===== config.mk =====
export PLATFORM = ihp-sg13g2
export DESIGN_NAME = lsq_forward_queue
export DESIGN_NICKNAME = d
export VERILOG_FILES = /design/src/rtl/lsq_forward_queue.sv
export SDC_FILE = /design/constraint.sdc
export NUM_CORES = 1
export LEC_CHECK = 0
export BUFFER_PORTS_ARGS = -buffer_cell sg13g2_buf_2
export CAP_MARGIN = 20
export CORE_UTILIZATION = 60
export CTS_BUF_LIST = sg13g2_buf_4 sg13g2_buf_8 sg13g2_buf_16
export DETAILED_ROUTE_END_ITERATION = 12
export GPL_TIMING_DRIVEN = 0
export PLACE_DENSITY = 0.82
export SLEW_MARGIN = 40
export SYNTH_ARGS = -nofsm -noshare
export SYNTH_HDL_FRONTEND = slang
export SYNTH_SLANG_ARGS = --single-unit

===== constraint.sdc =====
create_clock -name clk -period 4.1 [get_ports clk]
set_input_delay 0.615 -clock clk [delete_from_list [all_inputs] [get_ports clk]]
set_output_delay 0.615 -clock clk [all_outputs]
set_load 0.02 [all_outputs]

===== src/rtl/lsq_forward_queue.sv =====
// Load/store queue with age-ordered hazard bitmaps and store-to-load forwarding.
// Stores leave only after an in-order release from retire; flush keeps released stores.
module lsq_forward_queue #(
  parameter int LQ_DEPTH   = 4,
  parameter int SQ_DEPTH   = 4,
  parameter int ID_W       = 3,
  parameter int ADDR_W     = 32,
  parameter int DATA_W     = 32,
  parameter int FORWARD_EN = 1,
  localparam int BE_W      = DATA_W / 8,
  localparam int LQ_CW     = $clog2(LQ_DEPTH) + 1,
  localparam int SQ_CW     = $clog2(SQ_DEPTH) + 1
) (
  input  logic              clk,
  input  logic              rst_n,
  input  logic              flush,
  input  logic              in_valid,
  output logic              in_ready,
  input  logic              in_load,
  input  logic              in_store,
  input  logic [ADDR_W-1:0] in_addr,
  input  logic [BE_W-1:0]   in_be,
  input  logic [DATA_W-1:0] in_data,
  input  logic [ID_W-1:0]   in_id,
  input  logic              store_release,
  output logic              out_valid,
  input  logic              out_ready,
  output logic              out_load,
  output logic [ADDR_W-1:0] out_addr,
  output logic [BE_W-1:0]   out_be,
  output logic [DATA_W-1:0] out_data,
  output logic [ID_W-1:0]   out_id,
  output logic              fwd_valid,
  output logic [ID_W-1:0]   fwd_id,
  output logic [DATA_W-1:0] fwd_data,
  output logic [LQ_CW-1:0]  lq_count,
  output logic [SQ_CW-1:0]  sq_count,
  output logic              empty
);

  localparam int LQ_AW = LQ_CW - 1;
  localparam int SQ_AW = SQ_CW - 1;
  localparam int OFF_W = $clog2(BE_W);

  // Control state
  logic [LQ_CW-1:0] lq_head_q, lq_head_d, lq_tail_q, lq_tail_d;
  logic [SQ_CW-1:0] sq_head_q, sq_head_d, sq_tail_q, sq_tail_d;
  logic [SQ_CW-1:0] rel_cnt_q, rel_cnt_d;
  logic             lock_q, lock_d, lock_load_q, lock_load_d;

  // Payload storage
  logic [ADDR_W-1:0]   sq_addr_q [SQ_DEPTH];
  logic [BE_W-1:0]     sq_be_q   [SQ_DEPTH];
  logic [DATA_W-1:0]   sq_data_q [SQ_DEPTH];
  logic [ID_W-1:0]     sq_id_q   [SQ_DEPTH];
  logic [ADDR_W-1:0]   lq_addr_q [LQ_DEPTH];
  logic [BE_W-1:0]     lq_be_q   [LQ_DEPTH];
  logic [ID_W-1:0]     lq_id_q   [LQ_DEPTH];
  logic [SQ_DEPTH-1:0] lq_bm_q   [LQ_DEPTH];
  logic [SQ_AW-1:0]    lq_fwd_q  [LQ_DEPTH];

  logic [LQ_AW-1:0]    lq_hidx, lq_tidx;
  logic [SQ_AW-1:0]    sq_hidx, sq_tidx;
  logic                lq_full, sq_full, push_load, push_store;
  logic                lq_pop, sq_pop, out_fire, sel_load;
  logic [SQ_DEPTH-1:0] sq_occ, ld_match, lq_bm_head;
  logic [SQ_AW-1:0]    new_fwd, lq_fwd_head;
  logic [BE_W-1:0]     lq_be_head;
  logic                ld_conflict, ld_issue, ld_fwd, st_rdy;

  // Youngest matching store: scan backwards from tail-1, nearest hit wins.
  function automatic logic [SQ_AW-1:0] youngest(input logic [SQ_DEPTH-1:0] bm,
                                                input logic [SQ_AW-1:0]    tail);
    logic [SQ_AW-1:0] idx;
    logic [SQ_AW-1:0] res;
    res = '0;
    for (int k = SQ_DEPTH; k >= 1; k--) begin
      idx = tail - SQ_AW'(k);
      if (bm[idx]) res = idx;
    end
    return res;
  endfunction

  assign lq_hidx  = lq_head_q[LQ_AW-1:0];
  assign lq_tidx  = lq_tail_q[LQ_AW-1:0];
  assign sq_hidx  = sq_head_q[SQ_AW-1:0];
  assign sq_tidx  = sq_tail_q[SQ_AW-1:0];
  assign lq_count = lq_tail_q - lq_head_q;
  assign sq_count = sq_tail_q - sq_head_q;
  assign empty    = (lq_count == '0) && (sq_count == '0);
  assign lq_full  = (lq_count == LQ_CW'(LQ_DEPTH));
  assign sq_full  = (sq_count == SQ_CW'(SQ_DEPTH));

  assign in_ready   = !(in_load && lq_full) && !(in_store && sq_full);
  assign push_load  = in_valid && in_ready && in_load && !flush;
  assign push_store = in_valid && in_ready && in_store && !flush;

  // Head-load classification
  assign lq_bm_head  = lq_bm_q[lq_hidx];
  assign lq_fwd_head = lq_fwd_q[lq_hidx];
  assign lq_be_head  = lq_be_q[lq_hidx];
  assign ld_conflict = |lq_bm_head;
  assign ld_issue    = (lq_count != '0) && !ld_conflict;
  assign ld_fwd      = (FORWARD_EN != 0) && (lq_count != '0) && ld_conflict &&
                       lq_bm_head[lq_fwd_head] &&
                       ((lq_be_head & ~sq_be_q[lq_fwd_head]) == '0);
  assign st_rdy      = (rel_cnt_q != '0);

  // NOTE: every always_comb output gets a default first so no path infers a latch.
  always_comb begin
    out_valid = 1'b0;
    out_load  = 1'b0;
    out_addr  = '0;
    out_be    = '0;
    out_data  = '0;
    out_id    = '0;
    sel_load  = 1'b0;
    if (lock_q) begin
      out_valid = 1'b1;
      sel_load  = lock_load_q;
    end else if (ld_issue) begin
      out_valid = 1'b1;
      sel_load  = 1'b1;
    end else if (st_rdy) begin
      out_valid = 1'b1;
    end
    if (out_valid) begin
      out_load = sel_load;
      if (sel_load) begin
        out_addr = lq_addr_q[lq_hidx];
        out_be   = lq_be_head;
        out_id   = lq_id_q[lq_hidx];
      end else begin
        out_addr = sq_addr_q[sq_hidx];
        out_be   = sq_be_q[sq_hidx];
        out_data = sq_data_q[sq_hidx];
        out_id   = sq_id_q[sq_hidx];
      end
    end
  end

  assign out_fire = out_valid && out_ready;
  assign sq_pop   = out_fire && !sel_load;
  assign lq_pop   = ld_fwd || (out_fire && sel_load);

  always_comb begin
    fwd_valid = ld_fwd;
    fwd_id    = '0;
    fwd_data  = '0;
    if (ld_fwd) begin
      fwd_id = lq_id_q[lq_hidx];
      for (int b = 0; b < BE_W; b++)
        fwd_data[8*b +: 8] = lq_be_head[b] ? sq_data_q[lq_fwd_head][8*b +: 8] : 8'h00;
    end
  end

  // Conflict snapshot for an incoming load; a store leaving this cycle is excluded.
  always_comb begin
    for (int i = 0; i < SQ_DEPTH; i++) begin
      sq_occ[i]   = ({1'b0, SQ_AW'(i) - sq_hidx} < sq_count);
      ld_match[i] = sq_occ[i] &&
                    (sq_addr_q[i][ADDR_W-1:OFF_W] == in_addr[ADDR_W-1:OFF_W]) &&
                    !(sq_pop && (sq_hidx == SQ_AW'(i)));
    end
    new_fwd = youngest(ld_match, sq_tidx);
  end

  always_comb begin
    lq_head_d   = lq_head_q + LQ_CW'(lq_pop);
    lq_tail_d   = lq_tail_q + LQ_CW'(push_load);
    sq_head_d   = sq_head_q + SQ_CW'(sq_pop);
    sq_tail_d   = sq_tail_q + SQ_CW'(push_store);
    rel_cnt_d   = rel_cnt_q + SQ_CW'(store_release) - SQ_CW'(sq_pop);
    lock_d      = out_valid && !out_ready;
    lock_load_d = sel_load;
    if (flush) begin
      lq_tail_d = lq_head_d;
      sq_tail_d = sq_head_d + rel_cnt_d;
      if (sel_load) lock_d = 1'b0;
    end
  end

  // NOTE: sequential state uses non-blocking assignments so all registers update together.
  always_ff @(posedge clk) begin
    if (!rst_n) begin
      lq_head_q   <= '0;
      lq_tail_q   <= '0;
      sq_head_q   <= '0;
      sq_tail_q   <= '0;
      rel_cnt_q   <= '0;
      lock_q      <= 1'b0;
      lock_load_q <= 1'b0;
    end else begin
      lq_head_q   <= lq_head_d;
      lq_tail_q   <= lq_tail_d;
      sq_head_q   <= sq_head_d;
      sq_tail_q   <= sq_tail_d;
      rel_cnt_q   <= rel_cnt_d;
      lock_q      <= lock_d;
      lock_load_q <= lock_load_d;
    end
  end

  // NOTE: payload arrays carry no reset; pointers alone define which entries are live.
  always_ff @(posedge clk) begin
    if (push_store) begin
      sq_addr_q[sq_tidx] <= in_addr;
      sq_be_q[sq_tidx]   <= in_be;
      sq_data_q[sq_tidx] <= in_data;
      sq_id_q[sq_tidx]   <= in_id;
    end
    if (push_load) begin
      lq_addr_q[lq_tidx] <= in_addr;
      lq_be_q[lq_tidx]   <= in_be;
      lq_id_q[lq_tidx]   <= in_id;
      lq_fwd_q[lq_tidx]  <= new_fwd;
    end
    for (int i = 0; i < LQ_DEPTH; i++) begin
      if (push_load && (lq_tidx == LQ_AW'(i))) lq_bm_q[i] <= ld_match;
      else if (sq_pop)                          lq_bm_q[i][sq_hidx] <= 1'b0;
    end
  end

  // Retire may only release a store that exists and is not yet released.
  release_legal_a: assert property (@(posedge clk) disable iff (!rst_n)
    store_release |-> (rel_cnt_q < sq_count));

endmodule

After elaboration in Yosys (flattened, before gate mapping)

Memories as Yosys holds them, arrays and structs flattened. A register that Yosys moved wholly into a read port is not among the register bits.
Cells that the tools add are included.

RAM bits: 464
Memories: 9
Output and inout bits: 117
Register bits after elaboration: 17
Logic and storage cells: 212
Input port bits: 79

Memories:

| name        | depth | width | read ports | clocked after memory_dff | wr ports | line | text |
|---|---|---|---|---|---|---|---|
| lq_addr_q   | 4     | 32    | 1          | 1                        | 1        | 56   | `logic [ADDR_W-1:0] lq_addr_q [LQ_DEPTH];` |
| sq_addr_q   | 4     | 32    | 5          | 1                        | 1        | 52   | `logic [ADDR_W-1:0] sq_addr_q [SQ_DEPTH];` |
| sq_data_q   | 4     | 32    | 2          | 1                        | 1        | 54   | `logic [DATA_W-1:0] sq_data_q [SQ_DEPTH];` |
| lq_be_q     | 4     | 4     | 1          | 1                        | 1        | 57   | `logic [BE_W-1:0] lq_be_q [LQ_DEPTH];` |
| lq_bm_q     | 4     | 4     | 1          | 1                        | 4        | 59   | `logic [SQ_DEPTH-1:0] lq_bm_q [LQ_DEPTH];` |
| sq_be_q     | 4     | 4     | 2          | 1                        | 1        | 53   | `logic [BE_W-1:0] sq_be_q [SQ_DEPTH];` |
| +3 memories | --    | --    | --         | --                       | --       | --   |  |

Add/subtract/negate cells: 16
Equality and inequality tests: 12
Multiplexer cells: 86
Bitwise operators: 18
Reduce and logical (&&, ||, !) cells: 53
Magnitude comparators: 11

Operators with widths:

| kind                                                                          | number |
|---|---|
| 32-bit two-way mux                                                            | 5 |
| 30-bit == test                                                                | 4 |
| 1-bit two-way mux                                                             | 47 |
| 1-bit logical AND                                                             | 34 |
| 8-bit two-way mux                                                             | 4 |
| 2-bit two-way mux                                                             | 13 |
| 4-bit two-way mux                                                             | 6 |
| 2-bit by 3-bit less-than comparator with 1-bit output (second input constant) | 6 |
| 1-bit bitwise OR                                                              | 16 |
| 3-bit by 1-bit adder with 3-bit output                                        | 5 |
| 3-bit two-way mux                                                             | 5 |
| 2-bit by 3-bit less-than comparator with 1-bit output                         | 4 |
| 1-bit binary-select mux with 2-bit select                                     | 5 |
| 1-bit zero test                                                               | 10 |
| 2-bit == test (second input constant)                                         | 4 |
| 3-bit == test (second input constant)                                         | 2 |
| 3-bit zero test                                                               | 2 |
| 3-bit nonzero test                                                            | 2 |
| 3-bit subtractor                                                              | 2 |
| 4-bit AND                                                                     | 1 |
| 2-bit by 1-bit == test with 1-bit output (second input constant)              | 2 |
| 2-bit zero test                                                               | 2 |
| 4-bit zero test                                                               | 1 |
| 4-bit inverter                                                                | 1 |
| 10 further kinds                                                              | 13 |

Longest topological paths before layout

Gate-level depths: netlist (run 1).

Depth in word-level cells: 16
Mapped depth: 14
Gate-level depth less buffers: 8

Worst setup path before layout (run 1)

No wires, ideal clock.

Path kind: register to output
Start point: register lq_head_q[0]
End point: output port out_addr[22]
Cell stages (with the launch flop): 13
Data required time: 3.485 ns
Setup slack: 1.960 ns
Path buffers: 5
Arrival time: 1.525 ns
Cell sequence: dfrbpq_1 -> buf_8 -> buf_16 -> mux4_1 -> nor4_2 -> and3_2 -> buf_8 -> a21oi_1 -> buf_2 -> inv_1 -> buf_2 -> nand2_1 -> a21oi_1

Longest elaborated chain between the ends: 7
Elaborated cells on any way between the ends: 9
Classes of those cells: add/sub: 1; mux: 6; reduce/logical: 2

RTL lines:

| element                | line | text |
|---|---|---|
| from (decl)            | 46   | `logic [LQ_CW-1:0] lq_head_q, lq_head_d, lq_tail_q, lq_tail_d;` |
| from (signal assigned) | 194  | `lq_head_q <= lq_head_d;` |
| 3-bit subtractor (*)   | 88   | `assign lq_count = lq_tail_q - lq_head_q;` |
| 3-bit nonzero test (*) | 103  | `assign ld_issue = (lq_count != '0) && !ld_conflict;` |
| 1-bit logical AND (*)  | 103  |  |
| 1-bit two-way mux      | 121  | `end else if (ld_issue) begin` |
| 1-bit two-way mux      | 118  | `if (lock_q) begin` |
| 32-bit two-way mux     | 129  | `if (sel_load) begin` |
| 32-bit two-way mux (*) | 127  | `if (out_valid) begin` |
| to (decl)              | 29   | `output logic [ADDR_W-1:0] out_addr,` |

Every way passes the cells marked *; elsewhere a longest branch is shown, timed or not.

==> results.yml, run 1 <==
hold_path:
  holdPathStages: 2
  min_path_type: "register to register"
run_status:
  outcome: "finished, violations left"
  violations: "max-fanout violations"
power_and_ir_drop:
  ir_drop_uv: 6200
  power.total_mw: 19.0
  p_per_area_nw_per_um2: 341
  leakage_nw: 1660
cts:
  cts_setup_buffers: 0
  cts_tree: "built"
  clock_tree.htree_level_count: 4
  root_buffer: "buf_8"
  clock-sinks: 481
  cts_buffer_depth: 3
  cts.clk_slew.worst_paths_ns: 0.02
  worst_skew_pair.late_latency_ns: 0.41
  numCtsBuffers: 78
  ctsHoldBuffers: 0
placement:
  port_buffers: 153
  gp_congestion: 0.511
  dp_hpwl_mm: 82.2
cells_and_area:
  nFillCells: 2928
  drive_gt1_frac: 0.128
  final_nets: 2913
  diodes: 0
  area_delta_synth_final_pct: 20.8
setup_path:
  crit_type: "register to output pin"
  required_ns: 3.48
  cp-start-kind: "register"
  end_kind: "output pin"
  worstPathMaxFanout: 8
  cp.arrival_ns: 3.25
  reg2reg_depth: 18
timing:
  drv_fanout: 1
  fin_skew_ns: 0.00787
  period_needed_ns: 3.87
  final.period_utilization: 0.944
  grt_setup_unrepaired: "false"
  relSlewSlack: 0.801
  worstMarginPinSlew_ns: 0.500
  finalSetupTns_ns: 0
  timing.fmax_ghz: 0.258
  setup_viol: 0
  drv_slew: 0
  hold_viol: 0
global_routing:
  grt_max_degree: 17
  antenna_found_initial: 0
  grt_pass1_vias: 18713
  grt_overflow: 0
  grt_use_total: 0.138
  grt_pass1_wl_mm: 153
routing:
  drtIter0Drc: 1113
  wl_per_cell_um: 37.0
  wl_metal4_mm: 4.37
  final_antenna_net_count: 0
  first_pass_iters: 6
  vias_per_cell: 6.39
  metal2Wirelength_mm: 54.4
  routed_wl_mm: 105
  drcViolationCount: 0
  wl_metal3_mm: 45.7
  dr_total_vias: 18126
die:
  io_pins: 196
  core-area_um2: 75200
  tap_cells: 0
  die_area_um2: 97400
  initial_core_util: 0.612
  chipWidth_um: 312
  die_h_um: 312
  rows: 72
logic_synthesis:
  synth-seq-cells: 481
  synth_commonest_cells: "dfrbpq_1 (481), mux2_1 (403), nand2_1 (161)"
  yosysTopAreaCell: "dfrbpq_1"
  netlist.area_leader.share: 0.512
  synth_cell_types: 37
  synth_most_common_cell: "dfrbpq_1"
  synth_area_um2: 46000
  synth_area_per_cell_um2: 23.2
  ys_seq_area_frac: 0.512
  ys.flop_type: "dfrbpq_1"
  synth.top_cells.by_area: "dfrbpq_1 (51%), mux2_1 (16%), mux4_1 (12%)"
  yosysWarnings: 1
  syn_inst: 1984
job:
  max_cap_viol_count: 0
-- sequential cells by signal, summed over array words and instances (netlist names) --
signal,cells
lq_bm_q,16
sq_head_q,3
lq_tail_q,3
sq_be_q,16
lock_q,1
sq_tail_q,3
lq_addr_q,128
lq_be_q,16
sq_id_q,12
sq_addr_q,128
lq_head_q,3
lock_load_q,1
lq_fwd_q,8
lq_id_q,12
rel_cnt_q,3
sq_data_q,128
-- metrics by stage --
stage	setup WS, ns	std cells	hold slack (ns)	utilization	area [µm²]
4_1_cts	0.0670	2837	0.284	0.739	55600
3_5_place_dp	0.598	2754	0.277	0.690	51900
3_3_place_gp	1.21	2617	0.270	0.677	50900
5_1_grt	0.0423	2837	0.297	0.739	55600
6_report	0.230	2837	0.289	0.739	55600
2_1_floorplan	1.96	2464	0.262	-	49500
-- per-layer routing --
layer,track usage,part of all wire,vias up
Metal5,0.00140,0.0039,-
Metal2,0.341,0.52,8655
Metal4,0.00492,0.042,24
Metal3,0.216,0.44,613
Metal1,-,-,8834
-- path summary, 6_finish.rpt --
check,startpoint,end,slack (ns)
min reg2reg,lq_addr_q[3][4],lq_addr_q[3][4],0.29
min,lq_addr_q[3][4],lq_addr_q[3][4],0.29
max reg2reg,lq_head_q[1],lq_id_q[2][0],1.12
max,sq_head_q[0],out_data[28],0.23
-- power breakdown --
part | switching, mW | internal [mW]
sequential | 0.835 | 8.72
combinational | 2.43 | 2.63
clock | 1.45 | 2.89
total | 4.72 | 14.2
-- area by class of cell --
| type | instances | area, µm² | share of cell area |
|---|---|---|---|
| Sequential cell | 481 | 23600 | 0.424 |
| Multi-Input combinational cell | 1246 | 20000 | 0.359 |
| Clock buffer | 82 | 3700 | 0.0665 |
| Tie cell | 481 | 3490 | 0.0628 |
| Timing Repair Buffer | 290 | 2390 | 0.0429 |
| Buffer | 224 | 2350 | 0.0422 |
| Inverter | 32 | 176 | 0.00316 |
| Clock inverter | 1 | 5.44 | 0.0000979 |
-- logic make-up after synthesis --
kind of cell	count (synthesis)	synth area share
compound gates	149	0.0309
flops	481	0.512
simple gates	414	0.0796
other cells	1	0.000158
mux	551	0.281
buf+inv	256	0.0548
xor+xnor	132	0.0416
-- placed cells by master, fill, tap and decap left out, types with 43 or more instances in the layout --
cell type,Yosys,final
dfrbpq_1,481,481
tiehi,1,481
mux2_1,403,403
buf_1,104,239
buf_2,65,220
nand2_1,161,161
mux4_1,148,148
buf_16,1,82
xnor2_1,82,82
a21oi_1,71,71
o21ai_1,57,57
xor2_1,50,50
nor2b_1,47,47
and2_1,43,43
-- worst max-delay path, stage by stage, from the launching register on --
cell      delay [ns]
dfrbpq_1        0.17
buf_2           0.08
buf_2           0.09
buf_1           0.16
buf_1           0.19
buf_1           0.40
buf_1           0.28
buf_1           0.42
buf_1           0.30
buf_1           0.32
mux4_1          0.20
and2_1          0.12
buf_2           0.12
-- what timing repair did --
item | in CTS | in global routing
gates resized for setup | 0 | 2
endpoints found under the hold margin | 0 | 0
endpoints found under the setup margin | 0 | 21
Note: power is estimated with default switching activity, not from simulation.
==> run 2: changes to the inputs <==
--- a/config.mk
+++ b/config.mk
@@ -7,11 +7,11 @@
 export LEC_CHECK = 0
 export BUFFER_PORTS_ARGS = -buffer_cell sg13g2_buf_2
 export CAP_MARGIN = 20
-export CORE_UTILIZATION = 60
+export CORE_UTILIZATION = 54
 export CTS_BUF_LIST = sg13g2_buf_4 sg13g2_buf_8 sg13g2_buf_16
 export DETAILED_ROUTE_END_ITERATION = 12
 export GPL_TIMING_DRIVEN = 0
-export PLACE_DENSITY = 0.82
+export PLACE_DENSITY = 0.78
 export SLEW_MARGIN = 40
 export SYNTH_ARGS = -nofsm -noshare
 export SYNTH_HDL_FRONTEND = slang
==> constraint.sdc (replaced) <==
create_clock -name clk -period 3.4 [get_ports clk]
set_input_delay 0.51 -clock clk [delete_from_list [all_inputs] [get_ports clk]]
set_output_delay 0.51 -clock clk [all_outputs]
set_load 0.02 [all_outputs]
==> run 2 against run 1 <==
  * Register-to-register slack got worse by 0.55 ns
  * Worst hold slack got worse by 0.0034 ns
  * Design area increased by 0.21%
  * The flow still finishes with violations (max-fanout violations)
  * Cell count about the same
  * Clock skew increased by 0.0026 ns
  * Total power increased by 21%
  * Sequential share of layout area decreased by 0.088 points
  * Count of clock-buffer cells in the layout unchanged
==> results.yml, run 2 (same netlist as run 1, synthesis figures left out) <==
run_status:
  outcome: "finished, violations left"
  violations: "max-fanout violations"
placement:
  gp_congestion: 0.496
  port_buffers: 153
  place_area_um2: 51900
  dp_hpwl_mm: 81.9
power_and_ir_drop:
  leakage_nw: 2170
  ir_drop_uv: 19200
  power.total_mw: 22.9
  p_per_area_nw_per_um2: 410
routing:
  wl_metal4_mm: 3.87
  first_pass_iters: 6
  drcViolationCount: 0
  wl_per_cell_um: 36.7
  wl_metal3_mm: 46.2
  top_layer: "Metal5"
  metal2Wirelength_mm: 53.9
  routed_wl_mm: 104
  drtIter0Drc: 1188
  vias_per_cell: 6.29
  final_antenna_net_count: 0
  dr_total_vias: 17860
die:
  core-area_um2: 83700
  die_h_um: 327
  initial_core_util: 0.550
  tap_cells: 0
  io_pins: 196
  die_area_um2: 107000
  chipWidth_um: 327
  rows: 76
timing:
  grt_setup_unrepaired: "false"
  worstMarginPinSlew_ns: 0.655
  setup_viol: 0
  period_needed_ns: 3.22
  drv_fanout: 1
  drv_slew: 0
  timing.fmax_ghz: 0.311
  hold_viol: 0
  relSlewSlack: 0.739
  fin_skew_ns: 0.0104
  final.period_utilization: 0.947
cts:
  cts_buffer_depth: 3
  cts_tree: "built"
  worst_skew_pair.late_latency_ns: 0.32
  clock-sinks: 481
  numCtsBuffers: 78
  cts.clk_slew.worst_paths_ns: 0.03
  root_buffer: "buf_16"
  clock_tree.htree_level_count: 4
setup_path:
  crit_type: "register to output pin"
  cp.arrival_ns: 2.71
  required_ns: 2.89
  r2r_slack_ns: 0.57
  end_kind: "output pin"
  worstPathMaxFanout: 8
  cp-start-kind: "register"
cells_and_area:
  layout_common_cells: "dfrbpq_1 (481), tiehi (481), mux2_1 (403)"
  diodes: 0
  final_nets: 2915
  final_area_um2: 55700
  nFillCells: 3684
  drive_gt1_frac: 0.135
  area_delta_synth_final_pct: 21.0
  top_regs: "lq_addr_q: 128 flops, sq_addr_q: 128 flops, sq_data_q: 128 flops"
global_routing:
  grt_use_total: 0.124
  antenna_found_initial: 0
  grt_overflow: 0
  grt_pass1_wl_mm: 151
  grt_max_degree: 17
  grt_pass1_vias: 18652
hold_path:
  min_path_type: "register to register"
job:
  max_cap_viol_count: 0
run 2: critical path, cell delays in order, from the launching register on:
cell and delay [ns]:
dfrbpq_1 0.19, buf_8 0.10, buf_16 0.07, buf_4 0.15
mux4_1 0.27, nor4_2 0.16, and3_2 0.18, buf_8 0.07
buf_2 0.12, a21oi_1 0.06, buf_2 0.15, inv_1 0.13
buf_2 0.16, buf_4 0.17, nand2_1 0.09, a21oi_2 0.14
buf_2 0.15
run 2: layout make-up:
class / instances / area, µm² / share of cell area
tie cells: 481 / 3490 / 0.0626
repair buffers: 292 / 2440 / 0.0438
flip-flops and latches: 481 / 23600 / 0.423
clock inverters: 1 / 5.44 / 0.0000977
inverters: 32 / 176 / 0.00316
clock buffers: 82 / 3720 / 0.0667
multi-input cells: 1246 / 20000 / 0.359
plain buffers: 224 / 2350 / 0.0422
run 2: per-layer routing:
layer,vias up,track usage
Metal4,10,0.00242
Metal3,516,0.199
Metal1,8831,-
Metal2,8503,0.307
Metal5,-,0
run 2: worst paths after layout:
kind / from / end / cells past startpoint
setup reg to reg: lq_head_q[1] / lq_addr_q[2][28] / 18
hold reg to reg: lq_addr_q[1][2] / lq_addr_q[1][2] / 2
hold / removal: lq_addr_q[1][2] / lq_addr_q[1][2] / 2
setup / recovery: lq_head_q[0] / out_addr[31] / 16
run 2: metrics by stage:
stage               setup slack [ns]  hold WS [ns]  TNS (ns)   util  instances
floorplan                       1.37         0.262         0      -       2464
global placement               0.497         0.271         0  0.608       2617
detailed placement            -0.102         0.277    -0.523  0.620       2754
CTS                          0.00413         0.284         0  0.665       2838
global route                  0.0145         0.296         0  0.666       2839
finish                         0.182         0.286         0  0.666       2839
run 2: what timing repair did:
item,4_1_cts,5_1_grt
setup buffers,1,1
cloned,0,0
setup endpoints to repair,86,45
gates resized for setup,14,12
hold buffers,0,0
endpoints found under the hold margin,0,0
pin swaps,1,0
run 2: report_power, final:
part | internal (mW) | switching [mW] | total (mW)
registers | 10.5 | 0.979 | 11.5
logic | 3.19 | 2.92 | 6.11
clock network | 3.50 | 1.76 | 5.26
total | 17.2 | 5.65 | 22.9
==> run 3: changes to the inputs <==
--- a/config.mk
+++ b/config.mk
@@ -10,7 +10,6 @@
 export CORE_UTILIZATION = 54
 export CTS_BUF_LIST = sg13g2_buf_4 sg13g2_buf_8 sg13g2_buf_16
 export DETAILED_ROUTE_END_ITERATION = 12
-export GPL_TIMING_DRIVEN = 0
 export PLACE_DENSITY = 0.78
 export SLEW_MARGIN = 40
 export SYNTH_ARGS = -nofsm -noshare
==> run 3 against run 2 <==
  * The flow still finishes with violations (max-fanout violations)
  * Maximum frequency is 3.3% higher
  * Total power is 1.5% lower
  * Critical path depth is 7 lower
  * Setup slack better by 0.10 ns
  * Highest routed layer unchanged
==> results.yml, run 3 (same netlist as run 1, synthesis figures left out) <==
routing:
  first_pass_iters: 7
  routed_wl_mm: 92.7
  drcViolationCount: 0
  wl_per_cell_um: 34.1
  dr_total_vias: 16990
  drtIter0Drc: 975
  vias_per_cell: 6.25
  final_antenna_net_count: 0
cts:
  cts_setup_buffers: 0
  worst_skew_pair.late_latency_ns: 0.34
  numCtsBuffers: 78
  ctsHoldBuffers: 0
  clock-sinks: 481
  cts_buffer_depth: 3
  cts_tree: "built"
  ctsResizeCount: 0
  cts.clk_slew.worst_paths_ns: 0.02
  clock_tree.htree_level_count: 4
  root_buffer: "buf_16"
power_and_ir_drop:
  clockPowerShare: 0.233
  leakage_nw: 2230
  pwr-share-seq: 0.513
  p_sw_frac: 0.243
  p_per_area_nw_per_um2: 415
  combPwrFrac: 0.254
  ir_drop_uv: 8070
  power_switching_mw: 5.46
  p_int_mw: 17.1
timing:
  grt_setup_unrepaired: "false"
  finalSetupTns_ns: 0
  drv_fanout: 1
  timing.fmax_ghz: 0.321
  final.period_utilization: 0.916
  setup_viol: 0
  fin_skew_ns: 0.0384
  fin_hold_ws_ns: 0.279
  drv_slew: 0
  relSlewSlack: 0.720
  worstMarginPinSlew_ns: 0.702
  period_needed_ns: 3.11
  hold_viol: 0
setup_path:
  cp_num_cells: 9
  path_buf_inv: 2
  worstPathMaxFanout: 8
  cpLargestDelayFamily: "simple AND/OR/NAND/NOR gates"
  reg2reg_depth: 10
  reg2reg_from: "lq_head_q[0]"
  max_stage_delay_ns: 0.40
  path_cells: "buf_8 -> mux4_1 -> nor2b_1 -> nand4_1 -> nand3b_1 -> and4_1 -> nand2_1 -> nor2b_1 -> buf_2"
  cp.arrival_ns: 2.60
  cp-start-kind: "register"
  crit_path_frequent_cell: "nor2b_1"
  cp_slowest_cell: "nand2_1"
  end_kind: "output pin"
  required_ns: 2.89
  crit_type: "register to output pin"
  rr_endpoint: "lq_addr_q[1][5]"
  r2r_slack_ns: 0.85
die:
  rows: 76
  tap_cells: 0
  chipWidth_um: 327
  core-area_um2: 83700
  die_h_um: 327
  die_area_um2: 107000
  initial_core_util: 0.550
  io_pins: 196
placement:
  dp_hpwl_mm: 71.6
  port_buffers: 195
  place_area_um2: 50500
  dp.cells: 2635
  gp_congestion: 0.492
global_routing:
  grt_pass1_wl_mm: 139
  grt_pass1_vias: 18060
  grt_overflow: 0
  grt_use_total: 0.111
  grt_max_degree: 17
  antenna_found_initial: 0
run_status:
  violations: "max-fanout violations"
  outcome: "finished, violations left"
hold_path:
  min_to: "lq_addr_q[1][2]"
  min_path_type: "register to register"
  worstHoldStart: "lq_addr_q[1][2]"
  holdPathStages: 2
cells_and_area:
  diodes: 0
  fin_cells: 2718
  area_delta_synth_final_pct: 17.8
  utilization: 0.648
  top_regs: "lq_addr_q: 128 flops, sq_addr_q: 128 flops, sq_data_q: 128 flops"
  layout_common_cells: "dfrbpq_1 (481), tiehi (481), mux2_1 (403)"
  final_nets: 2794
  final_area_um2: 54300
  drive_gt1_frac: 0.114
job:
  max_cap_viol_count: 0
[run 3: layout make-up]
type / count / area [µm²]
tie cells: 481 / 3490
repair buffers: 395 / 3350
clock inverters: 1 / 5.44
inverters: 32 / 176
multi-input cells: 1246 / 20000
fillers: 3782 / 29400
clock buffers: 82 / 3720
flip-flops and latches: 481 / 23600
[run 3: how the worst max path moves through the flow]
stage / from / end / slack (ns)
2_1_floorplan: lq_head_q[0] / out_addr[22] / 1.37
3_3_place_gp: lq_head_q[0] / fwd_data[23] / 0.64
3_5_place_dp: lq_head_q[0] / fwd_data[24] / 0.57
4_1_cts: lq_head_q[0] / fwd_data[23] / 0.22
5_1_grt: lq_head_q[0] / fwd_data[24] / 0.05
6_report: lq_head_q[0] / fwd_data[24] / 0.29
[run 3: routing by layer]
metal | GRT usage | vias to the layer above | routed length, µm
Metal1 | - | 8586 | -
Metal2 | 0.282 | 8011 | 50400
Metal3 | 0.171 | 391 | 39700
Metal4 | 0.00190 | 2 | 2580
Metal5 | 0 | - | 13
[run 3: through the flow]
step / setup slack [ns] / power [mW]
6_report: 0.286 / 22.5
5_1_grt: 0.0480 / 23.4
4_1_cts: 0.216 / 22.5
3_5_place_dp: 0.574 / 17.3
3_3_place_gp: 0.644 / 17.1
2_1_floorplan: 1.37 / 15.4
[run 3: worst reg2reg max path, stage delays in order, from the launching register on]
cell,delay (ns)
dfrbpq_1,0.39
nand2b_1,0.17
a21oi_1,0.11
xnor2_1,0.10
nand4_1,0.11
and4_1,0.20
buf_1,0.21
nand3b_1,0.52
buf_1,0.26
buf_2,0.20
mux2_1,0.18
[run 3: power groups by stage]
stage / Clock [mW] / Sequential (mW) / Combinational [mW]
after floorplan: 0 / 11.2 / 4.23
after global placement: 0 / 11.5 / 5.59
after detailed placement: 0 / 11.6 / 5.68
after CTS: 5.27 / 11.5 / 5.74
after global routing: 5.49 / 11.7 / 6.16
final: 5.25 / 11.5 / 5.72
